==> src/rtl/reward_pkg.sv <==
// Shared codes for the reward scheduler: game status, reward types, FSM states, grid cell.
package reward_pkg;

    localparam logic [1:0] RUNNING = 2'b10;

    typedef enum logic [1:0] {
        RW_NONE    = 2'd0,
        RW_PROTECT = 2'd1,
        RW_SLOW    = 2'd2,
        RW_GRADE   = 2'd3
    } reward_type_t;

    typedef enum logic [2:0] {
        ST_IDLE       = 3'd0,
        ST_WAIT_SPAWN = 3'd1,
        ST_REQUEST    = 3'd2,
        ST_VALIDATE   = 3'd3,
        ST_PLACED     = 3'd4
    } state_t;

    typedef struct packed {
        logic [5:0] x;
        logic [5:0] y;
    } cell_t;

endpackage

==> src/rtl/reward_effect_timer.sv <==
// Per-type effect countdown: load has priority over tick; active follows remain one clk after load.
// No backpressure; clr (game not running) overrides everything.
module reward_effect_timer #(
    parameter int CNT_W        = 10,
    parameter int EFFECT_TICKS = 30
) (
    input  logic             clk,
    input  logic             rst,
    input  logic             clr,
    input  logic             load,
    input  logic             tick,
    output logic             active,
    output logic [CNT_W-1:0] remain
);

    logic [CNT_W-1:0] remain_nxt;

    always_comb begin
        remain_nxt = remain;
        if (clr)
            remain_nxt = '0;
        else if (load)
            remain_nxt = CNT_W'(EFFECT_TICKS);
        else if (tick && remain != '0)
            remain_nxt = remain - 1'b1;
    end

    always_ff @(posedge clk or posedge rst) begin
        if (rst) begin
            remain <= '0;
            active <= 1'b0;
        end else begin
            remain <= remain_nxt;
            active <= (remain_nxt != '0);
        end
    end

endmodule

==> src/rtl/reward_scheduler.sv <==
// Reward spawn/validate/lifetime sequencer with protect and slow effect timers and a grade pulse.
// gen_req is held until gen_ack; effects rise 1 clk after the collecting tick.
module reward_scheduler
    import reward_pkg::*;
#(
    parameter int SPAWN_DELAY  = 20,
    parameter int LIFETIME     = 40,
    parameter int EFFECT_TICKS = 30,
    parameter int MAX_RETRY    = 4,
    parameter int CNT_W        = 10
) (
    input  logic             clk,
    input  logic             rst,
    input  logic             tick_4hz,
    input  logic [1:0]       game_status,
    input  logic [5:0]       head_x,
    input  logic [5:0]       head_y,
    input  logic [5:0]       food_x,
    input  logic [5:0]       food_y,
    output logic             gen_req,
    input  logic             gen_ack,
    input  logic [1:0]       gen_type,
    input  logic [5:0]       gen_x,
    input  logic [5:0]       gen_y,
    output logic             reward_valid,
    output logic [5:0]       reward_x,
    output logic [5:0]       reward_y,
    output logic [1:0]       reward_type,
    output logic             reward_protected,
    output logic             reward_slowly,
    output logic             grade_pulse,
    output logic [CNT_W-1:0] protect_remain,
    output logic [CNT_W-1:0] slow_remain
);

    localparam int RETRY_W = $clog2(MAX_RETRY + 1);

    state_t             state;
    logic [CNT_W-1:0]   delay_cnt;
    logic [CNT_W-1:0]   life_cnt;
    logic [RETRY_W-1:0] retry_cnt;
    logic [RETRY_W-1:0] retry_nxt;
    cell_t              cand;
    logic [1:0]         cand_type;

    logic running;
    logic head_hit;
    logic cand_bad;
    logic protect_load;
    logic slow_load;

    assign running   = (game_status == RUNNING);
    assign retry_nxt = retry_cnt + 1'b1;
    assign cand_bad  = (cand_type == RW_NONE) || (cand == {food_x, food_y}) || (cand == {head_x, head_y});

    // Collision is decided in the tick cycle so the effect timer loads on the same edge.
    assign head_hit     = tick_4hz && (state == ST_PLACED) && ({head_x, head_y} == {reward_x, reward_y});
    assign protect_load = head_hit && (reward_type == RW_PROTECT);
    assign slow_load    = head_hit && (reward_type == RW_SLOW);

    always_ff @(posedge clk or posedge rst) begin
        if (rst) begin
            state        <= ST_IDLE;
            delay_cnt    <= '0;
            life_cnt     <= '0;
            retry_cnt    <= '0;
            cand         <= '0;
            cand_type    <= '0;
            gen_req      <= 1'b0;
            reward_valid <= 1'b0;
            reward_x     <= '0;
            reward_y     <= '0;
            reward_type  <= '0;
            grade_pulse  <= 1'b0;
        end else if (!running) begin
            state        <= ST_IDLE;
            delay_cnt    <= '0;
            life_cnt     <= '0;
            retry_cnt    <= '0;
            gen_req      <= 1'b0;
            reward_valid <= 1'b0;
            grade_pulse  <= 1'b0;
        end else begin
            grade_pulse <= 1'b0;
            case (state)
                ST_IDLE: begin
                    delay_cnt <= CNT_W'(SPAWN_DELAY);
                    state     <= ST_WAIT_SPAWN;
                end
                ST_WAIT_SPAWN: begin
                    if (tick_4hz) begin
                        if (delay_cnt <= CNT_W'(1)) begin
                            delay_cnt <= '0;
                            retry_cnt <= '0;
                            gen_req   <= 1'b1;
                            state     <= ST_REQUEST;
                        end else begin
                            delay_cnt <= delay_cnt - 1'b1;
                        end
                    end
                end
                ST_REQUEST: begin
                    if (gen_ack) begin
                        cand      <= {gen_x, gen_y};
                        cand_type <= gen_type;
                        gen_req   <= 1'b0;
                        state     <= ST_VALIDATE;
                    end
                end
                ST_VALIDATE: begin
                    if (cand_bad) begin
                        retry_cnt <= retry_nxt;
                        if (retry_nxt == RETRY_W'(MAX_RETRY)) begin
                            delay_cnt <= CNT_W'(SPAWN_DELAY);
                            state     <= ST_WAIT_SPAWN;
                        end else begin
                            gen_req <= 1'b1;
                            state   <= ST_REQUEST;
                        end
                    end else begin
                        reward_valid <= 1'b1;
                        reward_x     <= cand.x;
                        reward_y     <= cand.y;
                        reward_type  <= cand_type;
                        life_cnt     <= CNT_W'(LIFETIME);
                        state        <= ST_PLACED;
                    end
                end
                ST_PLACED: begin
                    if (head_hit) begin
                        reward_valid <= 1'b0;
                        grade_pulse  <= (reward_type == RW_GRADE);
                        delay_cnt    <= CNT_W'(SPAWN_DELAY);
                        state        <= ST_WAIT_SPAWN;
                    end else if (tick_4hz) begin
                        if (life_cnt <= CNT_W'(1)) begin
                            life_cnt     <= '0;
                            reward_valid <= 1'b0;
                            delay_cnt    <= CNT_W'(SPAWN_DELAY);
                            state        <= ST_WAIT_SPAWN;
                        end else begin
                            life_cnt <= life_cnt - 1'b1;
                        end
                    end
                end
                default: state <= ST_IDLE;
            endcase
        end
    end

    reward_effect_timer #(.CNT_W(CNT_W), .EFFECT_TICKS(EFFECT_TICKS)) u_protect_timer (
        .clk    (clk),
        .rst    (rst),
        .clr    (!running),
        .load   (protect_load),
        .tick   (tick_4hz),
        .active (reward_protected),
        .remain (protect_remain)
    );

    reward_effect_timer #(.CNT_W(CNT_W), .EFFECT_TICKS(EFFECT_TICKS)) u_slow_timer (
        .clk    (clk),
        .rst    (rst),
        .clr    (!running),
        .load   (slow_load),
        .tick   (tick_4hz),
        .active (reward_slowly),
        .remain (slow_remain)
    );

endmodule

==> config.mk <==
export PLATFORM = asap7
export DESIGN_NAME = reward_scheduler
export DESIGN_NICKNAME = d
export VERILOG_FILES = /design/src/rtl/reward_pkg.sv /design/src/rtl/reward_effect_timer.sv /design/src/rtl/reward_scheduler.sv
export SDC_FILE = /design/constraint.sdc
export NUM_CORES = 1
export LEC_CHECK = 0
export BUFFER_PORTS_ARGS = -buffer_cell BUFx2_ASAP7_75t_R
export CAP_MARGIN = 20
export CORE_MARGIN = 1
export CORE_UTILIZATION = 30
export CORNER = TC
export DETAILED_ROUTE_END_ITERATION = 8
export PLACE_DENSITY_LB_ADDON = 0.12
export SKIP_LAST_GASP = 1
export SLEW_MARGIN = 0
export SYNTH_ARGS = -nofsm -noshare
export SYNTH_HDL_FRONTEND = slang
export SYNTH_HIERARCHICAL = 1
export SYNTH_MINIMUM_KEEP_SIZE = 0
export SYNTH_SLANG_ARGS = --single-unit
==> constraint.sdc <==
# times in ps, capacitances in fF
create_clock -name clk -period 760 [get_ports clk]
set_input_delay 114 -clock clk [delete_from_list [all_inputs] [get_ports clk]]
set_output_delay 114 -clock clk [all_outputs]
set_load 1 [all_outputs]
==> impl_metrics.yaml, run 1 <==
synthesis:
  synth_cell_types: 47
  avgSynthCellArea_um2: 0.141
  synth-async-reset-ratio: 1.00
  synth_top_flop_cell: "DFFASRHQNx1"
  yosysMostFrequentCell: "DFFASRHQNx1"
  netlist_top_cells_count: "DFFASRHQNx1 (79), INVx1 (74), OA21x2 (38), NAND2x1 (31), AND3x1 (28)"
  yosysWarnings: 34
  synth-seq-cells: 79
  syn_area_um2: 77.9
  seq_area_frac_synth: 0.384
  synth_area_leaders: "DFFASRHQNx1 (38%), XOR2x2 (5.4%), OA21x2 (5.0%), INVx1 (4.2%), AOI21x1 (3.9%)"
  synth_largest_area_cell: "DFFASRHQNx1"
  synth_top_area_share: 0.384
  syn_inst: 554
setup_path:
  r2r_end: "u_slow_timer/active"
  rr_worst_depth: 10
  worstPathRequired_ps: 821
  worstSetupStartpoint: "reward_y[2]"
  cp-endpoint: "u_slow_timer/active"
  rrSetupSlack_ps: 342
  crit_slowest_cell: "DFFASRHQNx1"
  crit_top_cell: "INVx1"
  slowest_delay_ps: 87
  crit_path_end_kind: "flip-flop"
  cp_max_fo: 8
  r2r-start: "reward_y[2]"
  worstSetupPathType: "flip-flop to flip-flop"
  crit_path_start_kind: "flip-flop"
  arrival_ps: 479
  path_cells: "XNOR2x1 -> OR5x1 -> OR4x2 -> OR3x1 -> INVx1 -> OR2x2 -> AO221x1 -> INVx1 -> OR4x1 -> AO21x2"
place:
  io_buffers: 82
  gp_congestion: 0.523
  hpwl_mm: 1.34
sta:
  rsz0062_at_grt: "no"
  skew_ps: 4.87
  finalHoldViolCount: 0
  timing.hold.ws_ps: 55.2
  finalSetupTns_ps: 0
  worst_pin_slew_ps: 254
  max_freq_ghz: 2.39
  fin_crit_ps: 418
  final_max_slew_viol_count: 0
  setup_violations: 0
  period_share: 0.550
  slew_headroom: 0.207
flow_run:
  maxCapViolCount: 0
power:
  irDropWorstVdd_mv: 0.693
  p_leak_nw: 71.3
  p_per_area_nw_per_um2: 3090
cells_and_area:
  final.fill_count: 1292
  multi_input_area_um2: 42.1
  drive_above_1_share: 0.345
  antenna_cells: 0
  syn_to_final_growth_pct: 15.6
  seqCellArea_um2: 29.9
  nNetsFinal: 744
global_route:
  first_global_vias: 5192
  track_usage: 0.0660
  grt_max_degree: 58
  grt_first_pass_wirelength_mm: 2.75
  overflow: 0
clock_network:
  cts.clk_slew.worst_paths_ps: 27
  cts_max_level: 3
  cts_tree: "done"
  hold_buffers: 0
  insertion_delay_ps: 66
  cts_sinks: 79
  cts.path.max_buffers: 2
  ctsResizeCount: 0
  cts_setup_buffers: 0
  cts_root_buffer: "BUFx4"
  cts_buffers: 9
floorplanning:
  dieArea_um2: 328
  ios: 83
  placementRows: 59
  fp.dieH_um: 18.1
  die_width_um: 18.1
  coreArea_um2: 255
  start_util: 0.305
min_path:
  hold_class: "flip-flop to flip-flop"
routing:
  first_pass_iters: 4
  detail-route-antenna-nets: 0
  finalWirelength_mm: 1.78
  drc_errors: 0
  avgViaCountPerCell: 6.79
  wl_per_cell_um: 2.16
  num_vias: 5586
  initialDrtViolationCount: 156
outcome:
  status: "complete, no violations"
## stage by stage
| stage | util | setup slack, ps | cells | power (mW) | cell area [µm²] |
|---|---|---|---|---|---|
| 2_1_floorplan | - | 341 | 630 | 0.187 | 81.2 |
| 5_1_grt | 0.353 | 323 | 823 | 0.289 | 90.1 |
| 3_5_place_dp | 0.346 | 279 | 807 | 0.204 | 88.5 |
| 6_report | 0.353 | 342 | 823 | 0.278 | 90.1 |
| 4_1_cts | 0.353 | 336 | 823 | 0.280 | 90.1 |
| 3_3_place_gp | 0.346 | 284 | 807 | 0.204 | 88.5 |
## per-layer routing
metal  vias up  global-route usage  wire length, µm
M3         276               0.126              826
M4          51              0.0207              128
M7           -                   0                0
M2        3156               0.161              773
M5           2              0.0161               48
M1        2101                   -                -
M6           0                   0                0
## worst min path at each step
stage / cells after the start / start / end / slack, ps
after floorplan: 1 / delay_cnt[9] / delay_cnt[9] / 53
after global placement: 1 / delay_cnt[9] / delay_cnt[9] / 57
after detailed placement: 1 / delay_cnt[9] / delay_cnt[9] / 57
after CTS: 1 / delay_cnt[9] / delay_cnt[9] / 56
after global routing: 1 / delay_cnt[9] / delay_cnt[9] / 58
final: 1 / delay_cnt[9] / delay_cnt[9] / 55
## state kept, by name, indices dropped and copies added, names as in the netlist, 3 cells and up
register                flops
life_cnt                   10
reward_y                    6
u_slow_timer/remain        10
u_protect_timer/remain     10
delay_cnt                  10
reward_x                    6
retry_cnt                   3
state                       3
cand                       12
## worst max-delay path: cells and delay by family, from the launching register on
family | cells | cell delay [ps]
flops | 1 | 87
simple gates | 5 | 209
xor+xnor | 1 | 31
buf+inv | 2 | 38
compound gates | 2 | 46
## where the power goes
| part | switching (mW) | internal, mW | total (mW) |
|---|---|---|---|
| logic | 0.0359 | 0.0468 | 0.0827 |
| registers | 0.0183 | 0.0997 | 0.118 |
| clock network | 0.0462 | 0.0311 | 0.0773 |
## cell type report
cell class                      count  area share
Sequential cell                    79       0.333
Inverter                           77      0.0380
Clock buffer                       12      0.0138
Clock inverter                      4     0.00405
Tap cell                          118      0.0382
Timing Repair Buffer               83      0.0673
Tie cell                           79      0.0384
Multi-Input combinational cell    371       0.468
## cells in the final DEF, fill, tap and decap left out, types with 5 or more instances in the layout
master       count
OR5x1            5
XOR2x1           8
TIEHIx1         79
OA211x2         13
BUFx4            9
AO21x1          22
NOR2x1          24
OAI21x1          5
DFFASRHQNx1     79
OAI22x1          7
XOR2x2          26
OR2x2           10
OR3x1           10
INVx1           73
AND2x2          22
XNOR2x2          9
OA21x2          38
XNOR2x1          6
AND4x1          25
BUFx2           84
AOI21x1         26
NAND2x1         31
OR4x1            9
AND3x1          28
AO32x1           6
AND5x1           5
## cells by family after synthesis
logic type | after synthesis | share of synthesized area
XOR/XNOR | 49 | 0.103
flip-flops | 79 | 0.384
AO/OA/AOI/OAI | 140 | 0.211
other | 3 | 0.00168
AND/OR/NAND/NOR | 182 | 0.226
buffers and inverters | 101 | 0.0734
Power figures use the tool's default switching activity.
==> run 2, diff against run 1 <==
--- a/config.mk
+++ b/config.mk
@@ -5,6 +5,7 @@
 export SDC_FILE = /design/constraint.sdc
 export NUM_CORES = 1
 export LEC_CHECK = 0
+export ABC_AREA = 1
 export BUFFER_PORTS_ARGS = -buffer_cell BUFx2_ASAP7_75t_R
 export CAP_MARGIN = 20
 export CORE_MARGIN = 1
==> constraint.sdc (replaced) <==
# times in ps, capacitances in fF
create_clock -name clk -period 340 [get_ports clk]
set_input_delay 51 -clock clk [delete_from_list [all_inputs] [get_ports clk]]
set_output_delay 51 -clock clk [all_outputs]
set_load 1 [all_outputs]
==> run 2 against run 1 <==
  * First-iteration DRC count is 27% lower
  * Combinational power grew to 12 times the previous value
  * Final cell count is 29% higher
  * Cell area up 26%
  * Critical path type unchanged
==> impl_metrics.yaml, run 2 <==
clock_network:
  insertion_delay_ps: 68
  cts_sinks: 79
  cts_buffers: 9
  cts_root_buffer: "BUFx4"
  cts_max_level: 3
  cts.clk_slew.worst_paths_ps: 31
  cts.path.max_buffers: 2
  cts_tree: "done"
cells_and_area:
  stdcell_count: 1058
  final_cell_mix: "NAND2x1 (112), INVx1 (96), BUFx2 (96)"
  antenna_cells: 0
  syn_to_final_growth_pct: 21.9
  final_common_cell: "NAND2x1"
  nNetsFinal: 967
  largest_register_ffs: 12
  final.fill_count: 1595
  regMostFlops: "cand"
  drive_above_1_share: 0.335
setup_path:
  cp_max_fo: 4
  r2r_end: "u_slow_timer/active"
  crit_path_start_kind: "flip-flop"
  worstSetupPathType: "flip-flop to flip-flop"
  r2r-start: "reward_x[3]"
  worstSetupStartpoint: "reward_x[3]"
  worstPathRequired_ps: 403
  rr_worst_depth: 9
  rrSetupSlack_ps: 12
  arrival_ps: 391
  crit_path_end_kind: "flip-flop"
outcome:
  status: "complete, no violations"
global_route:
  overflow: 0
  first_global_vias: 5954
  grt_first_pass_wirelength_mm: 3.07
  track_usage: 0.0628
  grt_max_degree: 39
routing:
  initialDrtViolationCount: 114
  finalWirelength_mm: 1.92
  drc_errors: 0
  first_pass_iters: 4
  routed-wl-m3_um: 918
  detail-route-antenna-nets: 0
  wl_m4_um: 107
  num_vias: 6254
  wl_per_cell_um: 1.81
  avgViaCountPerCell: 5.91
  highest_layer: "M5"
  drt-m2-wl_um: 852
sta:
  worst_pin_slew_ps: 99.0
  max_freq_ghz: 3.05
  rsz0062_at_grt: "no"
  setup_violations: 0
  period_share: 0.965
  fin_crit_ps: 328
  finalHoldViolCount: 0
  final_max_slew_viol_count: 0
  skew_ps: 5.78
  slew_headroom: 0.691
synthesis:
  synth_cell_types: 34
  synth_top_area_share: 0.321
  synth_comb_area_leader: "simple AND/OR/NAND/NOR gates"
  syn_area_um2: 93.3
  yosysWarnings: 34
  synth_largest_area_cell: "DFFASRHQNx1"
  synth_xor_area_frac: 0.0932
  yosysMostFrequentCell: "NAND2x1"
  syn_inst: 698
  synth-simple-area-share: 0.320
  synth-compound-area-share: 0.191
  seq_area_frac_synth: 0.321
  synth_top_flop_cell: "DFFASRHQNx1"
  synth_area_leaders: "DFFASRHQNx1 (32%), NAND2x1 (11%), OAI21x1 (7.3%), XOR2x2 (6.5%), AOI21x1 (6.4%)"
  synth-adder-area-share: 0
  synth-async-reset-ratio: 1.00
  netlist_top_cells_count: "NAND2x1 (112), INVx1 (97), DFFASRHQNx1 (79), NOR2x1 (62), OAI21x1 (58)"
  synth-seq-cells: 79
  avgSynthCellArea_um2: 0.134
place:
  io_buffers: 82
  place_inst: 1025
  gp_congestion: 0.535
  hpwl_mm: 1.56
floorplanning:
  coreArea_um2: 309
  placementRows: 65
  dieArea_um2: 385
  die_width_um: 19.6
  start_util: 0.302
  ios: 83
  fp.dieH_um: 19.6
power:
  p_per_area_nw_per_um2: 13500
  power_mw: 1.53
  irDropWorstVdd_mv: 3.68
  p_leak_nw: 88.2
min_path:
  hold_class: "primary input to async pin"
flow_run:
  maxCapViolCount: 0
run 2: cell types whose count changed after synthesis, moves of 16 or more:
cell	change
OA21x2	-16
OAI21x1	+53
NAND2x2	+17
NOR2x1	+38
INVx1	+23
AOI21x1	+25
NAND3x1	+27
AND4x1	-22
NAND2x1	+81
AND3x1	-19
run 2: worst max-delay path by stage:
stage,endpoint,slack (ps),depth (start not counted)
after floorplan,u_slow_timer/active,0.4,11
after global placement,u_slow_timer/active,0.06,10
after detailed placement,u_protect_timer/active,-0.5,10
after CTS,u_slow_timer/active,6,9
after global routing,delay_cnt[3],0.2,11
final,u_slow_timer/active,12,9
run 2: stage by stage:
| step | worst slack [ps] | util | TNS (ps) | instance area (µm²) | hold WS (ps) |
|---|---|---|---|---|---|
| floorplan | 0.444 | - | 0 | 96.8 | 52.6 |
| global placement | 0.0622 | 0.356 | 0 | 110 | 58.3 |
| finish | 12.0 | 0.368 | 0 | 114 | 2.69 |
| CTS | 6.08 | 0.367 | 0 | 113 | 1.84 |
| global route | 0.204 | 0.368 | 0 | 114 | 1.22 |
| detailed placement | -0.524 | 0.356 | -0.915 | 110 | 58.2 |
run 2: worst max-delay path, cell delays in order, from the launching register on:
cell and delay, ps:
DFFASRHQNx1 66, XNOR2x2 46, NOR2x1 13, AND5x1 43
AND4x2 45, BUFx6f 24, NOR2x2 12, OA211x2 42
NOR3x1 17, NAND3x1 12
run 2: report_power, final:
part / switching [mW] / internal (mW) / leakage [nW]
combinational: 0.571 / 0.438 / 73.7
sequential: 0.0604 / 0.283 / 12.5
clock: 0.120 / 0.0619 / 2.03
total: 0.752 / 0.783 / 88.2
run 2: cell families (layout without fill, tap and decap cells):
logic type,count (synthesis),count (layout)
other cells,3,79
compound gates,154,154
flops,79,79
buf+inv,123,277
xor+xnor,54,54
simple gates,285,285
run 2: area by class of cell:
class | instances | area (µm²) | area share
timing repair buffer | 160 | 13.2 | 0.116
inverter | 101 | 4.49 | 0.0395
tie | 79 | 3.46 | 0.0304
sequential | 79 | 29.9 | 0.263
tap | 130 | 3.79 | 0.0333
multi-input combinational | 493 | 56.5 | 0.497
clock buffer | 9 | 0.919 | 0.00808
clock inverter | 7 | 1.34 | 0.0118
run 2: timing repair:
| item | in CTS | in global routing |
|---|---|---|
| setup buffers | 0 | 3 |
| hold buffers | 14 | 0 |
| endpoints found under the hold margin | 14 | 0 |
| gates resized for setup | 0 | 2 |
| setup endpoints to repair | 0 | 2 |
run 2: layer usage:
layer / up-vias / global-route usage
M1: 2576 / -
M2: 3476 / 0.151
M3: 166 / 0.122
M4: 36 / 0.0194
M5: 0 / 0.0148
M6: 0 / 0
M7: - / 0
